`src/rtl/mux_scan_ctrl.sv`:
```
// mux_scan_ctrl: sequences 4:1 mux selects, samples z0 per channel, reports 4-bit scan words
// Ports: clk/rst (sync active-high); start requests a scan from IDLE; cont repeats scans;
// z0 is the scanned mux output; s1,s0 select the channel; busy is high in SCAN/DONE;
// done pulses for one cycle with data (bit n = channel n); scan_count counts completed scans.
module mux_scan_ctrl #(
  parameter int DWELL  = 4,
  parameter int SETTLE = 1
) (
  input  logic       clk,
  input  logic       rst,
  input  logic       start,
  input  logic       cont,
  input  logic       z0,
  output logic       s0,
  output logic       s1,
  output logic       busy,
  output logic       done,
  output logic [3:0] data,
  output logic [7:0] scan_count
);
  localparam logic [1:0] IDLE = 2'd0, SCAN = 2'd1, DONE = 2'd2;
  localparam logic [7:0] LAST = 8'(DWELL - 1), SMP = 8'(SETTLE);
  // channel 3 is sampled on the same edge that latches data when the sample lands on the last dwell cycle
  localparam logic LATE = (SETTLE == DWELL - 1);
  logic [1:0] state, ch;
  logic [7:0] dwell;
  logic [3:0] shadow;
  assign s0   = ch[0];
  assign s1   = ch[1];
  assign busy = state != IDLE;
  assign done = state == DONE;
  always_ff @(posedge clk) begin
    if (rst) begin
      state      <= IDLE;
      ch         <= 2'd0;
      dwell      <= 8'd0;
      shadow     <= 4'd0;
      data       <= 4'd0;
      scan_count <= 8'd0;
    end else begin
      case (state)
        IDLE: if (start) begin
          state  <= SCAN;
          ch     <= 2'd0;
          dwell  <= 8'd0;
          shadow <= 4'd0;
        end
        SCAN: begin
          if (dwell == SMP) shadow[ch] <= z0;
          if (dwell == LAST) begin
            dwell <= 8'd0;
            ch    <= ch + 2'd1;
            if (ch == 2'd3) begin
              state      <= DONE;
              data       <= {LATE ? z0 : shadow[3], shadow[2:0]};
              scan_count <= scan_count + 8'd1;
            end
          end else begin
            dwell <= dwell + 8'd1;
          end
        end
        DONE: begin
          state  <= cont ? SCAN : IDLE;
          ch     <= 2'd0;
          dwell  <= 8'd0;
          shadow <= 4'd0;
        end
        default: state <= IDLE;
      endcase
    end
  end
endmodule

```
`config.mk`:
```
export PLATFORM = asap7
export DESIGN_NAME = mux_scan_ctrl
export DESIGN_NICKNAME = d
export VERILOG_FILES = /design/src/rtl/mux_scan_ctrl.sv
export SDC_FILE = /design/constraint.sdc
export NUM_CORES = 1
export LEC_CHECK = 0
export BUFFER_PORTS_ARGS = -buffer_cell BUFx2_ASAP7_75t_R
export CELL_PAD_IN_SITES_DETAIL_PLACEMENT = 1
export CELL_PAD_IN_SITES_GLOBAL_PLACEMENT = 1
export CORE_MARGIN = 1
export CORE_UTILIZATION = 50
export CORNER = BC
export CTS_CLUSTER_SIZE = 28
export DETAILED_ROUTE_END_ITERATION = 8
export GPL_TIMING_DRIVEN = 0
export PLACE_DENSITY_LB_ADDON = 0.1
export SYNTH_ARGS = -nofsm -noshare
export SYNTH_HDL_FRONTEND = slang
export SYNTH_SLANG_ARGS = --single-unit
```
`constraint.sdc`:
```
# times in ps, capacitances in fF
create_clock -name clk -period 298 [get_ports clk]
set_input_delay 29.8 -clock clk [delete_from_list [all_inputs] [get_ports clk]]
set_output_delay 29.8 -clock clk [all_outputs]
set_load 5 [all_outputs]
```
==> qor.yml, run 1 <==
status: "complete, no violations"
area_delta_synth_final_pct: 12.6
synthesis.nets: 201
p_leak_nw: 17.0
cts_root_buf: "BUFx2"
die_h_um: 9.05
cts_setup_buffers: 0
ioPinCount: 21
cts_buffers: 3
critPathKind: "reg2out"
netlist_area_um2: 24.9
die_x_um: 9.05
core_um2: 47.4
hold_slack_ps: 10.4
dieArea_um2: 82.0
worstMarginPinSlew_ps: 52.3
setup_violations: 0
final_cell_count_no_fill: 269
fin_crit_ps: 201
clock_latency_ps: 39
finalHoldViolations: 0
yosys.area.top_type: "DFFHQNx1"
portBuffers: 19
cts_buffer_depth: 2
finalCritPeriodShare: 0.673
cp_max_fo: 9
cts_tree: "done"
antennaDiodeCount: 0
grt_pass1_vias: 1868
start_util: 0.525
hold_path.class: "in2reg"
fin_nets: 225
place_hpwl_um: 429
drive_gt1_frac: 0.347
skew_ps: 3.92
track_usage: 0.0858
grt_start_max_net_pins: 17
synth_top_area_frac: 0.328
cap_violations: 0
final_util: 0.591
p_per_area_nw_per_um2: 8400
htree_levels: 1
fmax_mhz: 4980
place.gp.congestion: 0.527
yosys_warnings: 1
slew_violations: 0
avgSynthCellArea_um2: 0.127
cts-resized-gates: 0
clock-sinks: 28
postCtsHoldBufs: 0
cp.arrival_ps: 171
n_fill_cell: 367
viasPerCell: 7.17
dr.first_iter.drc_count: 19
slew_headroom: 0.837
clkTransAtPathRegs_ps: 38
rows: 25
dp.cells: 265
drc: 0
cp-start-kind: "flop"
seq_area_frac_synth: 0.328
wl_um: 543
synth_area_leaders: "DFFHQNx1 33%, OAI21x1 5.6%, OR3x1 4.6%"
syn_inst: 196
globalRouteOverflowTotal: 0
ys_ff_latch: 28
detail-route-antenna-nets: 0
worst_setup_path_end_kind: "output port"
vdd_drop_max_mv: 2.27
worstPathRequired_ps: 268
rsz0062_at_grt: "false"
ys_types: 30
vias: 1928
drtPass1Iterations: 4
grt_pass1_wl_um: 883
avgRoutedWirePerCell_um: 2.02
finalSetupTns_ps: 0
## flip-flops by register name (all words and copies together) (netlist names)
| signal | cells |
|---|---|
| ch | 2 |
| data | 4 |
| dwell | 8 |
| scan_count | 8 |
| shadow | 4 |
| state | 2 |
## layer usage
layer	share of wire	GRT usage	routed length, um
M7	0	0	0
M6	0	0	0
M5	0.026	0.0216	14
M4	0.066	0.0165	36
M3	0.54	0.196	294
M2	0.36	0.178	196
## through the flow
stage	power (mW)	setup WS (ps)	area (um2)
2_1_floorplan	0.173	127	24.9
3_3_place_gp	0.178	111	27.7
3_5_place_dp	0.178	112	27.7
4_1_cts	0.235	97.4	28.0
5_1_grt	0.240	91.6	28.0
6_report	0.235	97.3	28.0
## layout by cell type (no fill, tap or decap), types with 9 or more instances in the layout
cell type  count
OA21x2        10
DFFHQNx1      28
AND3x1        11
BUFx2         28
INVx1         24
OAI21x1       12
OA211x2        9
OR5x1          9
NAND2x1        9
OR3x1         13
## power by group
group          leakage [nW]  total [mW]  switching, mW  internal, mW
Sequential             4.61       0.144        0.00180         0.142
Clock                 0.179      0.0624         0.0463        0.0161
Combinational          12.3      0.0291         0.0170        0.0121
Total                  17.0       0.235         0.0651         0.170
## final cells by class
type                       count  area [um2]  area share
sequential                    28        8.16       0.292
clock inverter                 1      0.0729     0.00260
timing repair buffer          19        1.39      0.0495
multi-input combinational    132        14.6       0.520
tap                           50        1.46      0.0521
clock buffer                   3       0.219     0.00781
inverter                      25        1.11      0.0396
buffer                        11        1.05      0.0375
## worst paths after layout
| kind | depth (start not counted) | endpoint | from | slack (ps) |
|---|---|---|---|---|
| setup / recovery | 3 | done | state[1]$_SDFFE_PP0P_ | 97 |
| hold / removal | 3 | state[0]$_SDFFE_PP0P_ | cont | 10 |
| setup reg to reg | 5 | dwell[7]$_SDFFE_PP0P_ | state[0]$_SDFFE_PP0P_ | 106 |
| hold reg to reg | 1 | data[3]$_SDFFE_PP0P_ | data[3]$_SDFFE_PP0P_ | 43 |
## kinds of logic after synthesis
group           count (synthesis)  share of synthesized area
compound gates                 54                      0.277
buf+inv                        36                     0.0868
flops                          28                      0.328
simple gates                   78                      0.308
## critical path, cell delays in order (launching register included)
cell	delay, ps
DFFHQNx1	56
INVx1	31
AND2x2	25
BUFx2	19
## cells in the mapped netlist
cell      instances
INVx1            24
BUFx2             6
INVx2             1
OR3x1            13
OA21x2           10
AND4x2            1
NAND2x1           9
AND2x2            4
AND3x2            3
AND5x2            1
OR5x1             9
OR2x2             8
BUFx6f            3
AO31x2            2
BUFx3             2
OR4x1             8
NOR2x1            4
OA31x2            1
AOI211x1          6
AO21x1            6
AOI21x1           5
OAI21x1          12
OA211x2           9
NOR3x1            1
DFFHQNx1         28
AND5x1            1
AO211x2           2
AND4x1            5
AND3x1           11
AO32x1            1
Power figures use the tool's default switching activity.
==> run 2, diff against run 1 <==
--- a/config.mk
+++ b/config.mk
@@ -9,7 +9,7 @@
 export CELL_PAD_IN_SITES_DETAIL_PLACEMENT = 1
 export CELL_PAD_IN_SITES_GLOBAL_PLACEMENT = 1
 export CORE_MARGIN = 1
-export CORE_UTILIZATION = 50
+export CORE_UTILIZATION = 42
 export CORNER = BC
 export CTS_CLUSTER_SIZE = 28
 export DETAILED_ROUTE_END_ITERATION = 8
==> constraint.sdc (replaced) <==
# times in ps, capacitances in fF
create_clock -name clk -period 170 [get_ports clk]
set_input_delay 17 -clock clk [delete_from_list [all_inputs] [get_ports clk]]
set_output_delay 17 -clock clk [all_outputs]
set_load 5 [all_outputs]
==> run 2 against run 1 <==
  * Register-to-register slack worse by 100 ps
  * Clock power increased by 60%
  * Global-route usage decreased by 1.2 points
  * Combinational power is 110% higher
  * Critical path depth unchanged
  * Hold slack worse by 8.9 ps
  * Non-clock buffer count increased by 17
==> qor.yml, run 2 (synthesis gave the netlist of run 1 again) <==
dieArea_um2: 94.0  # +15%
wl_um: 565  # +4.1%
cts_buffer_depth: 2  # unchanged
worstPathRequired_ps: 153  # -115 ps
fin_ws_ps: 1.32  # -96.0 ps
viasPerCell: 6.96  # -2.9%
critPathKind: "reg2out"
r2r_slack_ps: 2  # -104 ps
grt_start_max_net_pins: 15  # -2
cts_tree: "done"
path_cells: "BUFx3 > NAND2x1 > BUFx3"
dr.first_iter.drc_count: 10  # -9
ioPinCount: 21  # unchanged
track_usage: 0.0742  # -0.0116
slew_headroom: 0.861  # +0.0243
pwr-share-comb: 0.147  # +0.023
clock_latency_ps: 38  # about the same
grt_pass1_vias: 1964  # +5.1%
final_util: 0.518  # -0.0727
drc: 0  # unchanged
vdd_drop_max_mv: 3.76  # +66%
top_regs: "dwell x8, scan_count x8"
worst_setup_path_end_kind: "output port"
cp_max_fo: 4  # -5
final_cell_count_no_fill: 291  # +8.2%
clkTransAtPathRegs_ps: 35  # -3 ps
cpPeakStageDelay_ps: 56  # about the same
p_clk_frac: 0.243  # -0.022
worstMarginPinSlew_ps: 44.5  # -7.78 ps
p_int_mw: 0.301  # +77%
cts_buffers: 3  # unchanged
hold_slack_ps: 1.44  # -8.92 ps
clock-sinks: 28  # unchanged
finalSetupTns_ps: 0  # unchanged
setup_violations: 0  # unchanged
p_leak_nw: 20.1  # +18%
finalHoldViolations: 0  # unchanged
avgRoutedWirePerCell_um: 1.94  # -3.8%
cp-start-kind: "flop"
cts_root_buf: "BUFx2"
htree_levels: 1  # unchanged
antennaDiodeCount: 0  # unchanged
rsz0062_at_grt: "true"
cpMostUsedCell: "BUFx3"
p_sw_mw: 0.111  # +71%
drive_gt1_frac: 0.434  # +0.0870
p_per_area_nw_per_um2: 13700  # +63%
fin_nets: 242  # +7.6%
cp.buffers_inverters: 2  # unchanged
detail-route-antenna-nets: 0  # unchanged
slowest_stage: "DFFHQNx2"
vias: 2026  # +5.1%
fin_crit_ps: 169
rows: 28  # +12%
place.gp.congestion: 0.558  # +5.9%
die_x_um: 9.70  # +7.1%
core_um2: 58.0  # +22%
dp_slack_ps: -17.7  # -130 ps
p_seq_frac: 0.610  # about the same
skew_ps: 3.86  # -0.0628 ps
hold_path.class: "in2reg"
fmax_mhz: 5930
cp_top_family: "flip-flops"
layout_commonest_cell: "BUFx2"
finalCritPeriodShare: 0.992
portBuffers: 19  # unchanged
dp.cells: 271  # +2.3%
area_delta_synth_final_pct: 20.8
die_h_um: 9.70  # +7.1%
grt_pass1_wl_um: 930  # +5.3%
status: "complete, no violations"
layout_common_cells: "24 x BUFx2, 23 x INVx1, 23 x DFFHQNx1"
cap_violations: 0  # unchanged
start_util: 0.429  # -0.0958
slew_violations: 0  # unchanged
cp.arrival_ps: 152  # -19 ps
globalRouteOverflowTotal: 0  # unchanged
p_sw_frac: 0.269  # -0.00727
place_hpwl_um: 424  # -1.1%
drtPass1Iterations: 3  # -1
==> run 2: cell count changes in the layout (fill, tap and decap cells not counted), moves of 2 or more <==
cell / previous run / this run
DFFHQNx1: 28 / 23
BUFx6f: 3 / 5
DFFHQNx2: 0 / 5
BUFx3: 2 / 21
BUFx2: 28 / 24
==> run 2: power by group through the flow <==
stage	combinational (mW)	clock, mW	sequential (mW)
2_1_floorplan	0.0423	0	0.261
3_3_place_gp	0.0503	0	0.262
3_5_place_dp	0.0508	0	0.262
4_1_cts	0.0586	0.101	0.251
5_1_grt	0.0628	0.106	0.252
6_report	0.0605	0.100	0.252
==> run 2: path summary, 6_finish.rpt <==
kind / from / end / depth (start not counted)
setup / recovery: state[0]$_SDFFE_PP0P_ / busy / 3
hold / removal: rst / dwell[2]$_SDFFE_PP0P_ / 3
setup reg to reg: state[0]$_SDFFE_PP0P_ / shadow[2]$_SDFFE_PP0P_ / 5
hold reg to reg: data[0]$_SDFFE_PP0P_ / data[0]$_SDFFE_PP0P_ / 1
==> run 2: worst reg2reg max path, stage delays in order, from the launching register on <==
cell and delay, ps:
DFFHQNx2 56, INVx3 19, NAND2x2 16, BUFx3 23, OR5x1 38, OAI21x1 7
==> run 2: layout make-up <==
class	count	area, um2
fill	407	27.9
inverter	25	1.17
clock buffer	3	0.219
multi-input combinational	132	14.7
buffer	10	1.01
timing repair buffer	37	3.09
tap	56	1.63
sequential	28	8.24
==> run 2: metal layers <==
layer	up-vias	routed length [um]	global-route usage
M2	1143	214	0.151
M6	0	0	0
M1	795	-	-
M4	16	27	0.0105
M5	0	14	0.0176
M7	-	0	0
M3	72	309	0.175
==> run 2: stage by stage <==
step	total power [mW]	cell area [um2]
2_1_floorplan	0.303	24.9
3_3_place_gp	0.312	27.9
3_5_place_dp	0.312	27.9
4_1_cts	0.411	29.8
5_1_grt	0.421	30.0
6_report	0.412	30.0
==> run 2: repair_timing <==
action                                 in CTS  in global routing
pin swaps                                   5                  4
endpoints found under the hold margin       1                  0
hold buffers                                1                  0
gates resized for setup                    12                  8
setup buffers                              15                  2
setup endpoints to repair                  19                 17
==> run 3, diff against run 2 <==
--- a/config.mk
+++ b/config.mk
@@ -9,8 +9,9 @@
 export CELL_PAD_IN_SITES_DETAIL_PLACEMENT = 1
 export CELL_PAD_IN_SITES_GLOBAL_PLACEMENT = 1
 export CORE_MARGIN = 1
-export CORE_UTILIZATION = 42
+export CORE_UTILIZATION = 48
 export CORNER = BC
+export CTS_BUF_LIST = BUFx4_ASAP7_75t_R BUFx8_ASAP7_75t_R
 export CTS_CLUSTER_SIZE = 28
 export DETAILED_ROUTE_END_ITERATION = 8
 export GPL_TIMING_DRIVEN = 0
==> constraint.sdc (replaced) <==
# times in ps, capacitances in fF
create_clock -name clk -period 167 [get_ports clk]
set_input_delay 16.7 -clock clk [delete_from_list [all_inputs] [get_ports clk]]
set_output_delay 16.7 -clock clk [all_outputs]
set_load 5 [all_outputs]
==> run 3 against run 2 <==
  * Die area fell by 10%
  * The flow now finishes with violations (setup timing)
  * Largest cell class unchanged
  * Global-route usage increased by 0.57 points
  * Clock-buffer cell count unchanged
  * Largest power group unchanged
  * Sequential power about the same
  * Sequential share of layout area decreased by 0.32 points
  * Final cell count down 0.34%
==> qor.yml, run 3 (synthesis gave the netlist of run 1 again) <==
dp.cells: 267  # -1.5%
cts_root_buf: "BUFx4"
fmax_mhz: 5950
total_power_mw: 0.449  # +8.9%
final_cell_count_no_fill: 290  # -0.34%
grt_pass1_wl_um: 901  # -3.1%
cp-start-kind: "flop"
layout_commonest_cell: "BUFx2"
ioPinCount: 21  # unchanged
wl_um: 557  # -1.4%
cts_buffers: 3  # unchanged
worst_setup_path_end_kind: "flop"
die_h_um: 9.20  # -5.1%
finalCritPeriodShare: 1.01
setup_violations: 1  # +1
clock_latency_ps: 43  # +4 ps
start_util: 0.497  # +0.0680
grt_start_max_net_pins: 17  # +2
hold_path.class: "in2reg"
fin_nets: 244  # +0.83%
core_um2: 50.0  # -14%
cp_max_fo: 8  # +4
p_leak_nw: 20.7  # +3.0%
avgRoutedWirePerCell_um: 1.92  # -1.1%
drive_gt1_frac: 0.454  # +0.0197
cts_buffer_depth: 2  # unchanged
critPathKind: "reg2reg"
layout_common_cells: "23 x BUFx2, 22 x INVx1, 22 x DFFHQNx1"
final_cell_area_um2: 30.5  # +1.4%
vias: 2041  # +0.74%
cts_tree: "done"
violations: "setup timing"
portBuffers: 19  # unchanged
slew_headroom: 0.863  # +0.00224
rsz0062_at_grt: "true"
grt_pass1_vias: 1940  # -1.2%
status: "finished with violations"
track_usage: 0.0799  # +0.00570
finalHoldViolations: 0  # unchanged
worstMarginPinSlew_ps: 43.8  # -0.717 ps
globalRouteOverflowTotal: 0  # unchanged
skew_ps: 3.53  # -0.326 ps
dr.first_iter.drc_count: 53  # +43
die_x_um: 9.20  # -5.1%
worstPathRequired_ps: 203  # +50 ps
clock-sinks: 28  # unchanged
dp_slack_ps: -15.4  # +2.29 ps
top_regs: "dwell x8, scan_count x8"
finalSetupTns_ps: -0.945  # -0.945 ps
drtPass1Iterations: 4  # +1
antennaDiodeCount: 0  # unchanged
place.gp.congestion: 0.538  # -3.7%
slew_violations: 0  # unchanged
cap_violations: 0  # unchanged
drc: 0  # unchanged
clkTransAtPathRegs_ps: 22  # -13 ps
cp.arrival_ps: 204  # +53 ps
rows: 26  # -7.1%
htree_levels: 1  # unchanged
detail-route-antenna-nets: 0  # unchanged
fin_crit_ps: 168
place_hpwl_um: 416  # -1.9%
dpl_cell_area_um2: 27.8  # -0.31%
fin_ws_ps: -0.945  # -2.27 ps
p_per_area_nw_per_um2: 14700  # +7.4%
viasPerCell: 7.04  # +1.1%
area_delta_synth_final_pct: 22.5
vdd_drop_max_mv: 4.08  # +8.3%
dieArea_um2: 84.6  # -10%
run 3: cell types whose count changed in the layout (fill, tap and decap cells not counted), moves of 2 or more:
cell / previous run / this run
INVx3: 1 / 3
BUFx6f: 5 / 7
BUFx4: 0 / 3
BUFx3: 21 / 19
run 3: timing repair:
item	in CTS	in global routing
gates cloned	0	0
pin swaps	7	7
setup buffers	11	7
setup endpoints to repair	18	17
endpoints found under the hold margin	1	2
resized for setup	13	10
hold buffers	1	1
run 3: power by group:
| group | internal (mW) | switching, mW | total [mW] |
|---|---|---|---|
| clock | 0.0471 | 0.0826 | 0.130 |
| sequential | 0.253 | 0.00225 | 0.255 |
| combinational | 0.0293 | 0.0344 | 0.0638 |
| total | 0.330 | 0.119 | 0.449 |
run 3: worst max-delay path, cell delays in order, from the launching register on:
cell	delay, ps
DFFHQNx1	51
AND4x2	36
AND3x1	22
BUFx6f	16
AO31x2	16
AND3x2	19
run 3: final cells by class:
cell class	count	area [um2]
fill	376	19.6
multi-input combinational	132	14.8
sequential	28	8.25
timing repair buffer	39	3.35
tap	52	1.52
inverter	25	1.20
buffer	10	1.01
clock buffer	3	0.306
clock inverter	1	0.0729
run 3: metal layers:
layer | vias up | track usage | wire (um)
M5 | 0 | 0.0224 | 15
M3 | 86 | 0.182 | 306
M2 | 1137 | 0.167 | 209
M1 | 800 | - | -
M7 | - | 0 | 0
M6 | 0 | 0 | 0
M4 | 18 | 0.00951 | 26
run 3: path summary, 6_finish.rpt:
kind / cells after the start / slack [ps] / to / from
worst max-delay path: 5 / -0.9 / scan_count[7]$_SDFFE_PP0P_ / dwell[3]$_SDFFE_PP0P_
worst min-delay path: 3 / 7 / state[0]$_SDFFE_PP0P_ / start
worst max register to register: 5 / -0.9 / scan_count[7]$_SDFFE_PP0P_ / dwell[3]$_SDFFE_PP0P_
worst min register to register: 1 / 41 / data[1]$_SDFFE_PP0P_ / data[1]$_SDFFE_PP0P_
run 3: through the flow:
stage | util | hold slack (ps)
2_1_floorplan | - | 31.4
3_3_place_gp | 0.556 | 40.3
3_5_place_dp | 0.556 | 40.3
4_1_cts | 0.591 | 0.597
5_1_grt | 0.609 | 7.63
6_report | 0.609 | 7.24
